### config.mk
export PLATFORM = asap7
export DESIGN_NAME = bcd_mul_seq
export DESIGN_NICKNAME = d
export VERILOG_FILES = /design/src/rtl/bcd_mul_pkg.sv /design/src/rtl/bcd_digit_mul.sv /design/src/rtl/bcd_mul_seq.sv
export SDC_FILE = /design/constraint.sdc
export NUM_CORES = 1
export LEC_CHECK = 0
export ABC_AREA = 1
export BUFFER_PORTS_ARGS = -buffer_cell BUFx2_ASAP7_75t_R
export CAP_MARGIN = 20
export CORE_MARGIN = 1
export CORE_UTILIZATION = 55
export CORNER = BC
export CTS_CLUSTER_DIAMETER = 40
export DETAILED_ROUTE_END_ITERATION = 10
export HOLD_SLACK_MARGIN = 2.0
export PLACE_DENSITY = 0.84
export SYNTH_ARGS = -nofsm -noshare
export SYNTH_HDL_FRONTEND = slang
export SYNTH_HIERARCHICAL = 1
export SYNTH_MINIMUM_KEEP_SIZE = 0
export SYNTH_SLANG_ARGS = --single-unit
export TNS_END_PERCENT = 10
### constraint.sdc
# times in ps, capacitances in fF
create_clock -name clk -period 1060 [get_ports clk]
set_input_delay 212 -clock clk [delete_from_list [all_inputs] [get_ports clk]]
set_output_delay 212 -clock clk [all_outputs]
set_load 0.5 [all_outputs]
### src/rtl/bcd_mul_pkg.sv
// Shared types and constants for the sequential BCD digit multiplier.
// Optional feature macro: BCD_MUL_EARLY_EXIT_EN (used by bcd_mul_seq).
package bcd_mul_pkg;

  localparam int unsigned DIGIT_W   = 4;
  localparam int unsigned BCD_MAX   = 9;
  localparam int unsigned BCD_RADIX = 10;

  typedef logic [DIGIT_W-1:0] bcd_digit_t;

  typedef enum logic [1:0] {
    ST_IDLE = 2'd0,
    ST_MUL  = 2'd1,
    ST_DONE = 2'd2
  } state_t;

  // True when the 4-bit code is a legal decimal digit.
  function automatic logic is_bcd(input bcd_digit_t digit);
    return digit <= DIGIT_W'(BCD_MAX);
  endfunction

endpackage

### src/rtl/bcd_digit_mul.sv
// Combinational single-digit BCD multiplier: x*y as two BCD digits {hi_c, lo_c}.
module bcd_digit_mul
  import bcd_mul_pkg::*;
(
  input  logic [DIGIT_W-1:0] x,
  input  logic [DIGIT_W-1:0] y,
  output logic [DIGIT_W-1:0] hi_c,
  output logic [DIGIT_W-1:0] lo_c
);

  localparam int unsigned PROD_W = 2 * DIGIT_W;

  logic [PROD_W-1:0] prod;

  // Binary product (max 81 for legal digits) split into tens and units.
  always_comb begin
    prod = PROD_W'(x) * PROD_W'(y);
    hi_c = DIGIT_W'(prod / PROD_W'(BCD_RADIX));
    lo_c = DIGIT_W'(prod % PROD_W'(BCD_RADIX));
  end

endmodule

### src/rtl/bcd_mul_seq.sv
// Sequential BCD multiplier: DIGITS-digit BCD operand times one BCD digit,
// one digit per clock, least significant digit first.
// Optional feature macro: BCD_MUL_EARLY_EXIT_EN -- finish as soon as the
// remaining multiplicand digits and the carry are all zero.
module bcd_mul_seq
  import bcd_mul_pkg::*;
#(
  parameter int unsigned DIGITS = 4
) (
  input  logic                          clk,
  input  logic                          rst_n,
  input  logic                          start,
  input  logic [DIGIT_W*DIGITS-1:0]     a,
  input  logic [DIGIT_W-1:0]            b,
  output logic                          busy,
  output logic                          done,
  output logic [DIGIT_W*(DIGITS+1)-1:0] p,
  output logic                          err
);

  localparam int unsigned IDX_W    = (DIGITS > 1) ? $clog2(DIGITS) : 1;
  localparam int unsigned P_DIGITS = DIGITS + 1;
  localparam int unsigned SUM_W    = DIGIT_W + 1;

  state_t                           state;
  logic [DIGITS-1:0][DIGIT_W-1:0]   a_q;
  logic [DIGIT_W-1:0]               b_q;
  logic [DIGIT_W-1:0]               carry;
  logic [IDX_W-1:0]                 idx;
  logic [P_DIGITS-1:0][DIGIT_W-1:0] p_q;

  logic [DIGITS-1:0][DIGIT_W-1:0]   a_in;
  logic                             operands_ok;
  logic [DIGIT_W-1:0]               a_dig;
  logic [DIGIT_W-1:0]               hi;
  logic [DIGIT_W-1:0]               lo;
  logic [SUM_W-1:0]                 sum;
  logic [DIGIT_W-1:0]               dig;
  logic [DIGIT_W-1:0]               carry_nxt;
  logic                             last;
  logic                             finish;

  assign a_in  = a;
  assign a_dig = a_q[idx];
  assign last  = (idx == IDX_W'(DIGITS - 1));
  assign p     = p_q;

  // Every operand digit must be a legal decimal digit.
  always_comb begin
    operands_ok = is_bcd(b);
    for (int i = 0; i < int'(DIGITS); i++) begin
      if (!is_bcd(a_in[i])) operands_ok = 1'b0;
    end
  end

  bcd_digit_mul u_digit_mul (
    .x    (a_dig),
    .y    (b_q),
    .hi_c (hi),
    .lo_c (lo)
  );

  // Add incoming carry to the low product digit and decimal-adjust.
  always_comb begin
    sum = SUM_W'(lo) + SUM_W'(carry);
    if (sum > SUM_W'(BCD_MAX)) begin
      dig       = DIGIT_W'(sum - SUM_W'(BCD_RADIX));
      carry_nxt = hi + DIGIT_W'(1);
    end else begin
      dig       = DIGIT_W'(sum);
      carry_nxt = hi;
    end
  end

`ifdef BCD_MUL_EARLY_EXIT_EN
  logic upper_zero;

  // Nothing left to contribute once all higher multiplicand digits are zero.
  always_comb begin
    upper_zero = 1'b1;
    for (int i = 0; i < int'(DIGITS); i++) begin
      if (i > int'(idx) && a_q[i] != '0) upper_zero = 1'b0;
    end
  end

  // Higher product digits already hold their cleared zero, so stopping is exact.
  assign finish = last || ((upper_zero || b_q == '0) && carry_nxt == '0);
`else
  assign finish = last;
`endif

  // Control FSM with operand latch, digit index, carry chain and product register.
  always_ff @(posedge clk or negedge rst_n) begin
    if (!rst_n) begin
      state <= ST_IDLE;
      a_q   <= '0;
      b_q   <= '0;
      carry <= '0;
      idx   <= '0;
      p_q   <= '0;
      busy  <= 1'b0;
      done  <= 1'b0;
      err   <= 1'b0;
    end else begin
      done <= 1'b0;
      unique case (state)
        ST_IDLE: begin
          if (start) begin
            a_q   <= a_in;
            b_q   <= b;
            carry <= '0;
            idx   <= '0;
            p_q   <= '0;
            if (operands_ok) begin
              err   <= 1'b0;
              busy  <= 1'b1;
              state <= ST_MUL;
            end else begin
              err   <= 1'b1;
              busy  <= 1'b0;
              done  <= 1'b1;
              state <= ST_DONE;
            end
          end
        end
        ST_MUL: begin
          p_q[idx] <= dig;
          carry    <= carry_nxt;
          idx      <= idx + IDX_W'(1);
          if (last) p_q[P_DIGITS-1] <= carry_nxt;
          if (finish) begin
            busy  <= 1'b0;
            done  <= 1'b1;
            state <= ST_DONE;
          end
        end
        ST_DONE: state <= ST_IDLE;
        default: state <= ST_IDLE;
      endcase
    end
  end

endmodule

==> results of run 1 <==
## registers in the layout (all words and copies together), names as in the netlist
name,count
p,20
a_q,16
b_q,4
carry,4
idx,2
state,2
busy,1
done,1
err,1
## worst register-to-register path: cells and delay by family, from the launching register on
family | cells | stage delay, ps
adders and majority gates | 3 | 221
and+or+nand+nor | 11 | 185
AOI/OAI and AO/OA | 8 | 163
xor gates and xnor gates | 4 | 128
DFF | 1 | 86
buffers and inverters | 6 | 82
## cell type report
cell class / instances / area [um^2] / share of cell area
Clock buffer: 5 / 0.365 / 0.00537
Clock inverter: 3 / 0.496 / 0.00730
Inverter: 99 / 4.46 / 0.0657
Multi-Input combinational cell: 324 / 35.5 / 0.522
Sequential cell: 51 / 19.3 / 0.285
Tap cell: 76 / 2.22 / 0.0326
Tie cell: 51 / 2.23 / 0.0328
Timing Repair Buffer: 46 / 3.37 / 0.0496
## kinds of logic after synthesis
group           after synthesis
simple gates                155
compound gates              139
buf+inv                     116
flops                        51
xor+xnor                     25
fa+ha+maj                     5
other cells                   1
## Yosys cell counts
| master | n |
|---|---|
| INVx1 | 91 |
| NOR2x1 | 69 |
| OAI21x1 | 59 |
| DFFASRHQNx1 | 51 |
| NAND2x1 | 51 |
| AO21x1 | 31 |
| AOI21x1 | 25 |
| XOR2x2 | 17 |
| AND2x2 | 11 |
| BUFx2 | 11 |
| INVx2 | 7 |
| NAND2x2 | 7 |
| XNOR2x2 | 7 |
| AND3x1 | 5 |
| BUFx6f | 5 |
| FAx1 | 5 |
| NOR3x1 | 5 |
| OA211x2 | 5 |
| AO221x1 | 4 |
| AOI211x1 | 4 |
| NOR2x2 | 4 |
| AO22x1 | 3 |
| AO32x1 | 3 |
| AOI22x1 | 3 |
| OA21x2 | 2 |
| AND3x2 | 1 |
| BUFx3 | 1 |
| INVx3 | 1 |
| NAND3x1 | 1 |
| OR3x1 | 1 |
| TIEHIx1 | 1 |
| XOR2x1 | 1 |
## placed cells by master, fill, tap and decap left out, types with 4 or more instances in the layout
cell type     n
FAx1          5
AOI21x1      25
NOR2x2        4
TIEHIx1      51
OAI21x1      59
BUFx2        50
AND2x2       11
OA211x2       5
XNOR2x2       7
AO221x1       4
DFFASRHQNx1  51
INVx2         7
NAND2x2       7
NOR3x1        5
AOI211x1      4
XOR2x2       17
AO21x1       31
NAND2x1      51
INVx1        91
AND3x1        5
NOR2x1       69
## through the flow
step | setup WS [ps] | util
CTS | 189 | 0.632
global placement | 219 | 0.624
global route | 145 | 0.632
floorplan | 263 | -
detailed placement | 198 | 0.624
finish | 182 | 0.632
## routing by layer
layer  global-route usage  vias to the layer above  wire length [um]
M7                      0                        -                 0
M6                      0                        0                 0
M5                 0.0178                        0                29
M4                 0.0216                       29                78
M3                  0.191                      211               564
M2                  0.180                     2283               360
M1                      -                     1648                 -
## final timing paths
check / endpoint / slack [ps] / cells after the start / start
setup / recovery: p[5] / 182 / 32 / idx[0]
hold / removal: p[2] / 39 / 1 / p[2]
setup reg to reg: p[5] / 182 / 32 / idx[0]
hold reg to reg: p[2] / 39 / 1 / p[2]
max in group asynchronous: a_q[5] / 827 / 1 / rst_n
min in group asynchronous: p[14] / 187 / 1 / rst_n
==> impl_metrics.py, run 1 <==
metrics = {
    "drt": {
        "num_vias": 4171,
        "drcViolationCount": 0,
        "detail_route.wl_per_cell_um": 1.58,
        "routed_wl_mm": 1.03,
        "dr.pass1.iters": 4,
        "ant_nets": 0,
        "viasPerCell": 6.37,
        "drt_iter0_drc": 90,
    },
    "grt": {
        "grt_pass1_wl_mm": 1.76,
        "grt_start_max_net_pins": 52,
        "grt_pass1_vias": 4059,
        "grt_usage": 0.0849,
        "grt.overflow.total": 0,
    },
    "timing": {
        "finalClockSkew_ps": 5.69,
        "hold_ws_ps": 39.2,
        "fin_crit_sh": 0.828,
        "tightest_slew_ps": 177,
        "timing.final.max_slew_violations": 0,
        "fin_setup_tns_ps": 0,
        "setup-violations-final": 0,
        "hold_viol_final": 0,
        "relSlewSlack": 0.448,
        "rsz0062_at_grt": "false",
        "fin_crit_ps": 878,
        "fmax_mhz": 1140,
    },
    "run_status": {
        "status": "finished clean",
    },
    "final_layout": {
        "diodes": 0,
        "nets": 606,
        "drive_gt1_frac": 0.200,
        "syn2layout_area_growth_pct": 11.5,
        "final_cells": 655,
        "final_area_um2": 67.9,
        "fillCellCount": 549,
    },
    "yosys": {
        "yosys.area.top_type_share": 0.317,
        "yosysTopAreaCell": "DFFASRHQNx1",
        "synth_compound_area_frac": 0.259,
        "syn-instance-count": 492,
        "netlist_top_cells_area": "DFFASRHQNx1, OAI21x1, NOR2x1, NAND2x1, INVx1",
        "synth_comb_area_leader": "compound AO/OA/AOI/OAI gates",
        "yosys.cell_types.count": 32,
        "ys_ff_latch": 51,
        "synthesis.area_um2": 60.9,
        "synth-simple-area-share": 0.241,
        "syn_avg_cell_area_um2": 0.124,
        "synth_xor_area_frac": 0.0661,
        "synth_seq_area_share": 0.317,
        "yosysWarnings": 33,
        "synthAdderAreaFrac": 0.0168,
    },
    "cts": {
        "cts_inserted_buffers": 5,
        "tritoncts": "built",
        "clk_pin_slew_ps": 38,
        "ctsHoldBuffers": 0,
        "cts_resized": 0,
        "htreeDepth": 2,
        "clock-root-buffer": "BUFx2",
        "clk_latency_ps": 45,
        "cts_buffer_depth": 2,
        "post_cts.repair.setup_buffers": 0,
        "cts_sinks": 51,
    },
    "die": {
        "coreArea_um2": 107,
        "die_y_um": 12.5,
        "initial_core_util": 0.567,
        "rows": 38,
        "die_w_um": 12.5,
        "dieArea_um2": 157,
        "io_pins": 46,
    },
    "placed_design": {
        "portBuffers": 45,
        "place_congestion": 0.557,
        "place_hpwl_um": 864,
        "dpl_cell_area_um2": 67.1,
        "placed_cells": 647,
    },
    "worst_setup_path": {
        "critPathBufInv": 6,
        "required_ps": 1090,
        "critPathMaxStageDelay_ps": 98,
        "worstSetupEndpointType": "flop",
        "crit_fanout": 15,
        "critPathArrivalTime_ps": 908,
        "cp_top_family": "adder cells",
        "cp_common_cell": "NOR2x1",
        "slowest_stage": "FAx1",
        "crit_type": "reg -> reg",
        "start_kind": "flop",
    },
    "worst_hold_path": {
        "hold_path_class": "reg -> reg",
    },
    "flow_run": {
        "cap_violations": 0,
    },
}
Power of run 1 is left out: the tool's default activity adds up to more than one toggle a clock period on the data nets, which glitch-free logic cannot reach.
==> inputs of run 2 (changes only) <==
==> constraint.sdc (replaced) <==
# times in ps, capacitances in fF
create_clock -name clk -period 820 [get_ports clk]
set_input_delay 164 -clock clk [delete_from_list [all_inputs] [get_ports clk]]
set_output_delay 164 -clock clk [all_outputs]
set_load 0.5 [all_outputs]
==> impl_metrics.py, run 2 (same netlist as run 1, synthesis figures left out) <==
metrics = {
    "final_layout": {
        "drive_gt1_frac": 0.214,
        "syn2layout_area_growth_pct": 13.1,
        "nets": 616,
        "largest_register_ffs": 20,
        "final_cells": 665,
        "mostFrequentLayoutCell": "INVx1",
        "diodes": 0,
        "final_cell_mix": "INVx1, NOR2x1, OAI21x1",
        "final_area_um2": 68.9,
    },
    "timing": {
        "fin_crit_sh": 0.951,
        "tightest_slew_ps": 173,
        "fin_crit_ps": 780,
        "fmax_mhz": 1280,
        "finalClockSkew_ps": 4.75,
        "hold_ws_ps": 38.8,
        "relSlewSlack": 0.459,
        "timing.final.max_slew_violations": 0,
        "setup-violations-final": 0,
        "fin_setup_tns_ps": 0,
        "hold_viol_final": 0,
        "rsz0062_at_grt": "false",
    },
    "run_status": {
        "status": "finished clean",
    },
    "worst_hold_path": {
        "hold_path_class": "reg -> reg",
        "hold_path_depth": 1,
        "min_from": "p[18]",
        "hold_end": "p[18]",
    },
    "worst_setup_path": {
        "critPathMaxStageDelay_ps": 52,
        "required_ps": 861,
        "critPathArrivalTime_ps": 822,
        "r2r-start": "idx[1]",
        "worstSetupEndpointType": "flop",
        "rrSetupSlack_ps": 40,
        "r2r_cells": 38,
        "crit_fanout": 7,
        "critPathBufInv": 8,
        "cp_common_cell": "NOR2x1",
        "cp_top_family": "compound AO/OA/AOI/OAI gates",
        "slowest_stage": "DFFASRHQNx1",
        "start_kind": "flop",
        "worstReg2RegEnd": "p[2]",
        "crit_type": "reg -> reg",
    },
    "die": {
        "die_y_um": 12.5,
        "rows": 38,
        "io_pins": 46,
        "initial_core_util": 0.567,
        "dieArea_um2": 157,
        "die_w_um": 12.5,
        "coreArea_um2": 107,
    },
    "drt": {
        "drt_iter0_drc": 60,
        "num_vias": 4193,
        "detail_route.wl_per_cell_um": 1.56,
        "drcViolationCount": 0,
        "routed_wl_mm": 1.04,
        "ant_nets": 0,
        "viasPerCell": 6.31,
        "dr.pass1.iters": 4,
    },
    "placed_design": {
        "dpl_cell_area_um2": 67.4,
        "placed_cells": 651,
        "place_congestion": 0.541,
        "place_hpwl_um": 867,
        "portBuffers": 45,
    },
    "grt": {
        "grt_pass1_wl_mm": 1.77,
        "grt.busiest_layer": "M3",
        "use_m2": 0.182,
        "grt_usage": 0.0848,
        "grt_start_max_net_pins": 52,
        "grt_pass1_vias": 4081,
        "use_m4": 0.0219,
        "grt.overflow.total": 0,
        "use_m3": 0.188,
    },
    "cts": {
        "clock-root-buffer": "BUFx2",
        "clk_pin_slew_ps": 37,
        "cts_buffer_depth": 2,
        "tritoncts": "built",
        "clk_latency_ps": 43,
        "htreeDepth": 2,
        "cts_inserted_buffers": 5,
        "ctsHoldBuffers": 0,
        "cts_sinks": 51,
    },
    "flow_run": {
        "cap_violations": 0,
    },
}
run 2: area by class of cell:
cell class                      count  area (um^2)
Timing Repair Buffer               56         4.36
Multi-Input combinational cell    324         35.5
Tie cell                           51         2.23
Clock buffer                        5        0.365
Sequential cell                    51         19.3
Inverter                           99         4.46
Tap cell                           76         2.22
Fill cell                         566         38.6
Clock inverter                      3        0.481
run 2: worst max-delay path by stage:
stage | start | to | slack, ps | cells after the start
2_1_floorplan | idx[0] | p[9] | 23 | 35
3_3_place_gp | idx[0] | p[13] | 20 | 35
3_5_place_dp | idx[0] | p[1] | -3 | 35
4_1_cts | idx[1] | p[1] | 10 | 38
5_1_grt | idx[1] | p[2] | 6 | 41
6_report | idx[1] | p[2] | 40 | 38
run 2: metal layers:
metal  wire, um  share of wire  up-vias
M7            0              0        -
M6            0              0        0
M5           34          0.033        0
M4           81          0.078       35
M3          557           0.54      176
M2          362           0.35     2313
M1            -              -     1669
run 2: per-stage QoR:
| step | setup WS (ps) | util |
|---|---|---|
| 2_1_floorplan | 23.0 | - |
| 3_3_place_gp | 19.6 | 0.627 |
| 3_5_place_dp | -3.25 | 0.627 |
| 4_1_cts | 9.74 | 0.639 |
| 5_1_grt | 5.65 | 0.641 |
| 6_report | 39.8 | 0.641 |
run 2: what timing repair did:
| action | CTS | global route |
|---|---|---|
| setup endpoints to repair | 7 | 20 |
| gates resized for setup | 0 | 0 |
| pin swaps | 2 | 1 |
| setup buffers | 4 | 2 |
run 2: worst reg2reg max path, delay by kind of cell, from the launching register on:
kind | cells | stage delay, ps
buffers and inverters | 8 | 121
flip-flops | 1 | 52
AO/OA/AOI/OAI | 11 | 227
XOR/XNOR | 3 | 82
adder cells (fa/ha/maj) | 3 | 107
AND/OR/NAND/NOR | 13 | 190
Power of run 2 is left out for the same reason.
==> inputs of run 3 (changes only) <==
--- a/config.mk
+++ b/config.mk
@@ -8,13 +8,15 @@
 export ABC_AREA = 1
 export BUFFER_PORTS_ARGS = -buffer_cell BUFx2_ASAP7_75t_R
 export CAP_MARGIN = 20
+export CELL_PAD_IN_SITES_DETAIL_PLACEMENT = 1
+export CELL_PAD_IN_SITES_GLOBAL_PLACEMENT = 1
 export CORE_MARGIN = 1
-export CORE_UTILIZATION = 55
+export CORE_UTILIZATION = 48
 export CORNER = BC
 export CTS_CLUSTER_DIAMETER = 40
 export DETAILED_ROUTE_END_ITERATION = 10
 export HOLD_SLACK_MARGIN = 2.0
-export PLACE_DENSITY = 0.84
+export PLACE_DENSITY = 0.9
 export SYNTH_ARGS = -nofsm -noshare
 export SYNTH_HDL_FRONTEND = slang
 export SYNTH_HIERARCHICAL = 1
==> impl_metrics.py, run 3 (same netlist as run 1, synthesis figures left out) <==
metrics = {
    "grt": {
        "grt_pass1_vias": 4308,
        "grt_pass1_wl_mm": 1.98,
        "grt_usage": 0.0834,
        "grt_start_max_net_pins": 52,
        "grt.overflow.total": 0,
    },
    "worst_setup_path": {
        "required_ps": 851,
        "r2r-start": "idx[0]",
        "worstSetupEndpointType": "flop",
        "critPathArrivalTime_ps": 812,
        "crit_fanout": 11,
        "critPathMaxStageDelay_ps": 70,
        "slowest_stage": "DFFASRHQNx1",
        "start_kind": "flop",
        "critPathBufInv": 9,
        "cp-startpoint": "idx[0]",
        "cp_top_family": "compound AO/OA/AOI/OAI gates",
        "crit_type": "reg -> reg",
    },
    "timing": {
        "fin_crit_ps": 782,
        "setup-violations-final": 0,
        "hold_viol_final": 0,
        "fin_setup_tns_ps": 0,
        "finalClockSkew_ps": 3.10,
        "rsz0062_at_grt": "false",
        "timing.final.max_slew_violations": 0,
        "tightest_slew_ps": 177,
        "fin_crit_sh": 0.953,
        "fmax_mhz": 1280,
        "relSlewSlack": 0.447,
    },
    "drt": {
        "viasPerCell": 6.22,
        "num_vias": 4150,
        "drt_iter0_drc": 43,
        "drcViolationCount": 0,
        "detail_route.wl_per_cell_um": 1.73,
        "ant_nets": 0,
        "routed_wl_mm": 1.16,
        "dr.pass1.iters": 3,
    },
    "final_layout": {
        "final_cell_mix": "INVx1, NOR2x1, OAI21x1",
        "final_area_um2": 68.5,
        "largest_register_ffs": 20,
        "syn2layout_area_growth_pct": 12.5,
        "multi_input_comb_area_um2": 35.5,
        "nets": 613,
        "mostFrequentLayoutCell": "INVx1",
        "drive_gt1_frac": 0.209,
        "diodes": 0,
        "fillCellCount": 936,
        "seq_area_um2": 19.3,
    },
    "cts": {
        "htreeDepth": 2,
        "cts_sinks": 51,
        "cts_buffer_depth": 2,
        "post_cts.repair.setup_buffers": 0,
        "cts_resized": 0,
        "cts_inserted_buffers": 5,
        "clock-root-buffer": "BUFx4",
        "clk_pin_slew_ps": 22,
        "tritoncts": "built",
        "ctsHoldBuffers": 0,
        "clk_latency_ps": 44,
    },
    "run_status": {
        "status": "finished clean",
    },
    "worst_hold_path": {
        "min_from": "p[14]",
        "hold_path_class": "reg -> reg",
    },
    "die": {
        "die_y_um": 13.3,
        "coreArea_um2": 124,
        "initial_core_util": 0.490,
        "rows": 41,
        "io_pins": 46,
        "dieArea_um2": 176,
        "die_w_um": 13.3,
    },
    "placed_design": {
        "place_congestion": 0.537,
        "dpl_cell_area_um2": 67.6,
        "place_hpwl_um": 988,
        "portBuffers": 45,
    },
    "flow_run": {
        "cap_violations": 0,
    },
}
run 3: cell count changes in the layout (fill, tap and decap cells not counted):
cell and delta:
BUFx4 +5, BUFx3 -1, BUFx2 -5, CKINVDCx5p33 -1, BUFx6f -2
run 3: worst reg2reg max path, delay by kind of cell (launching register included):
| kind | cells | stage delay [ps] |
|---|---|---|
| compound gates | 14 | 292 |
| xor+xnor | 1 | 38 |
| fa+ha+maj | 2 | 75 |
| flops | 1 | 70 |
| buf+inv | 9 | 138 |
| simple gates | 10 | 158 |
run 3: layout make-up:
class                      count  share of cell area
multi-input combinational    324               0.517
timing repair buffer          53              0.0581
clock inverter                 2             0.00234
clock buffer                   5             0.00745
tie                           51              0.0326
sequential                    51               0.282
tap                           82              0.0349
inverter                      99              0.0651
run 3: layer usage:
metal  GRT usage  wire, um  up-vias
M7             0         0        -
M6             0         0        0
M5        0.0145        23        0
M4        0.0164        56       31
M3         0.198       656      137
M2         0.172       418     2319
M1             -         -     1663
run 3: through the flow:
step           instances  setup slack (ps)  hold WS [ps]   util
2_1_floorplan        542              23.0          36.8      -
3_3_place_gp         657              58.0          38.0  0.544
3_5_place_dp         657              32.7          38.4  0.544
4_1_cts              664              29.7          38.5  0.549
5_1_grt              667              3.99          39.6  0.551
6_report             667              38.3          38.6  0.551
run 3: path summary, 6_finish.rpt:
check,depth (start not counted),slack (ps),end
max,36,38,p[5]
min,1,39,p[14]
max reg2reg,36,38,p[5]
min reg2reg,1,39,p[14]
max in group asynchronous,1,634,b_q[0]
min in group asynchronous,1,148,p[19]
Power of run 3 is left out for the same reason.
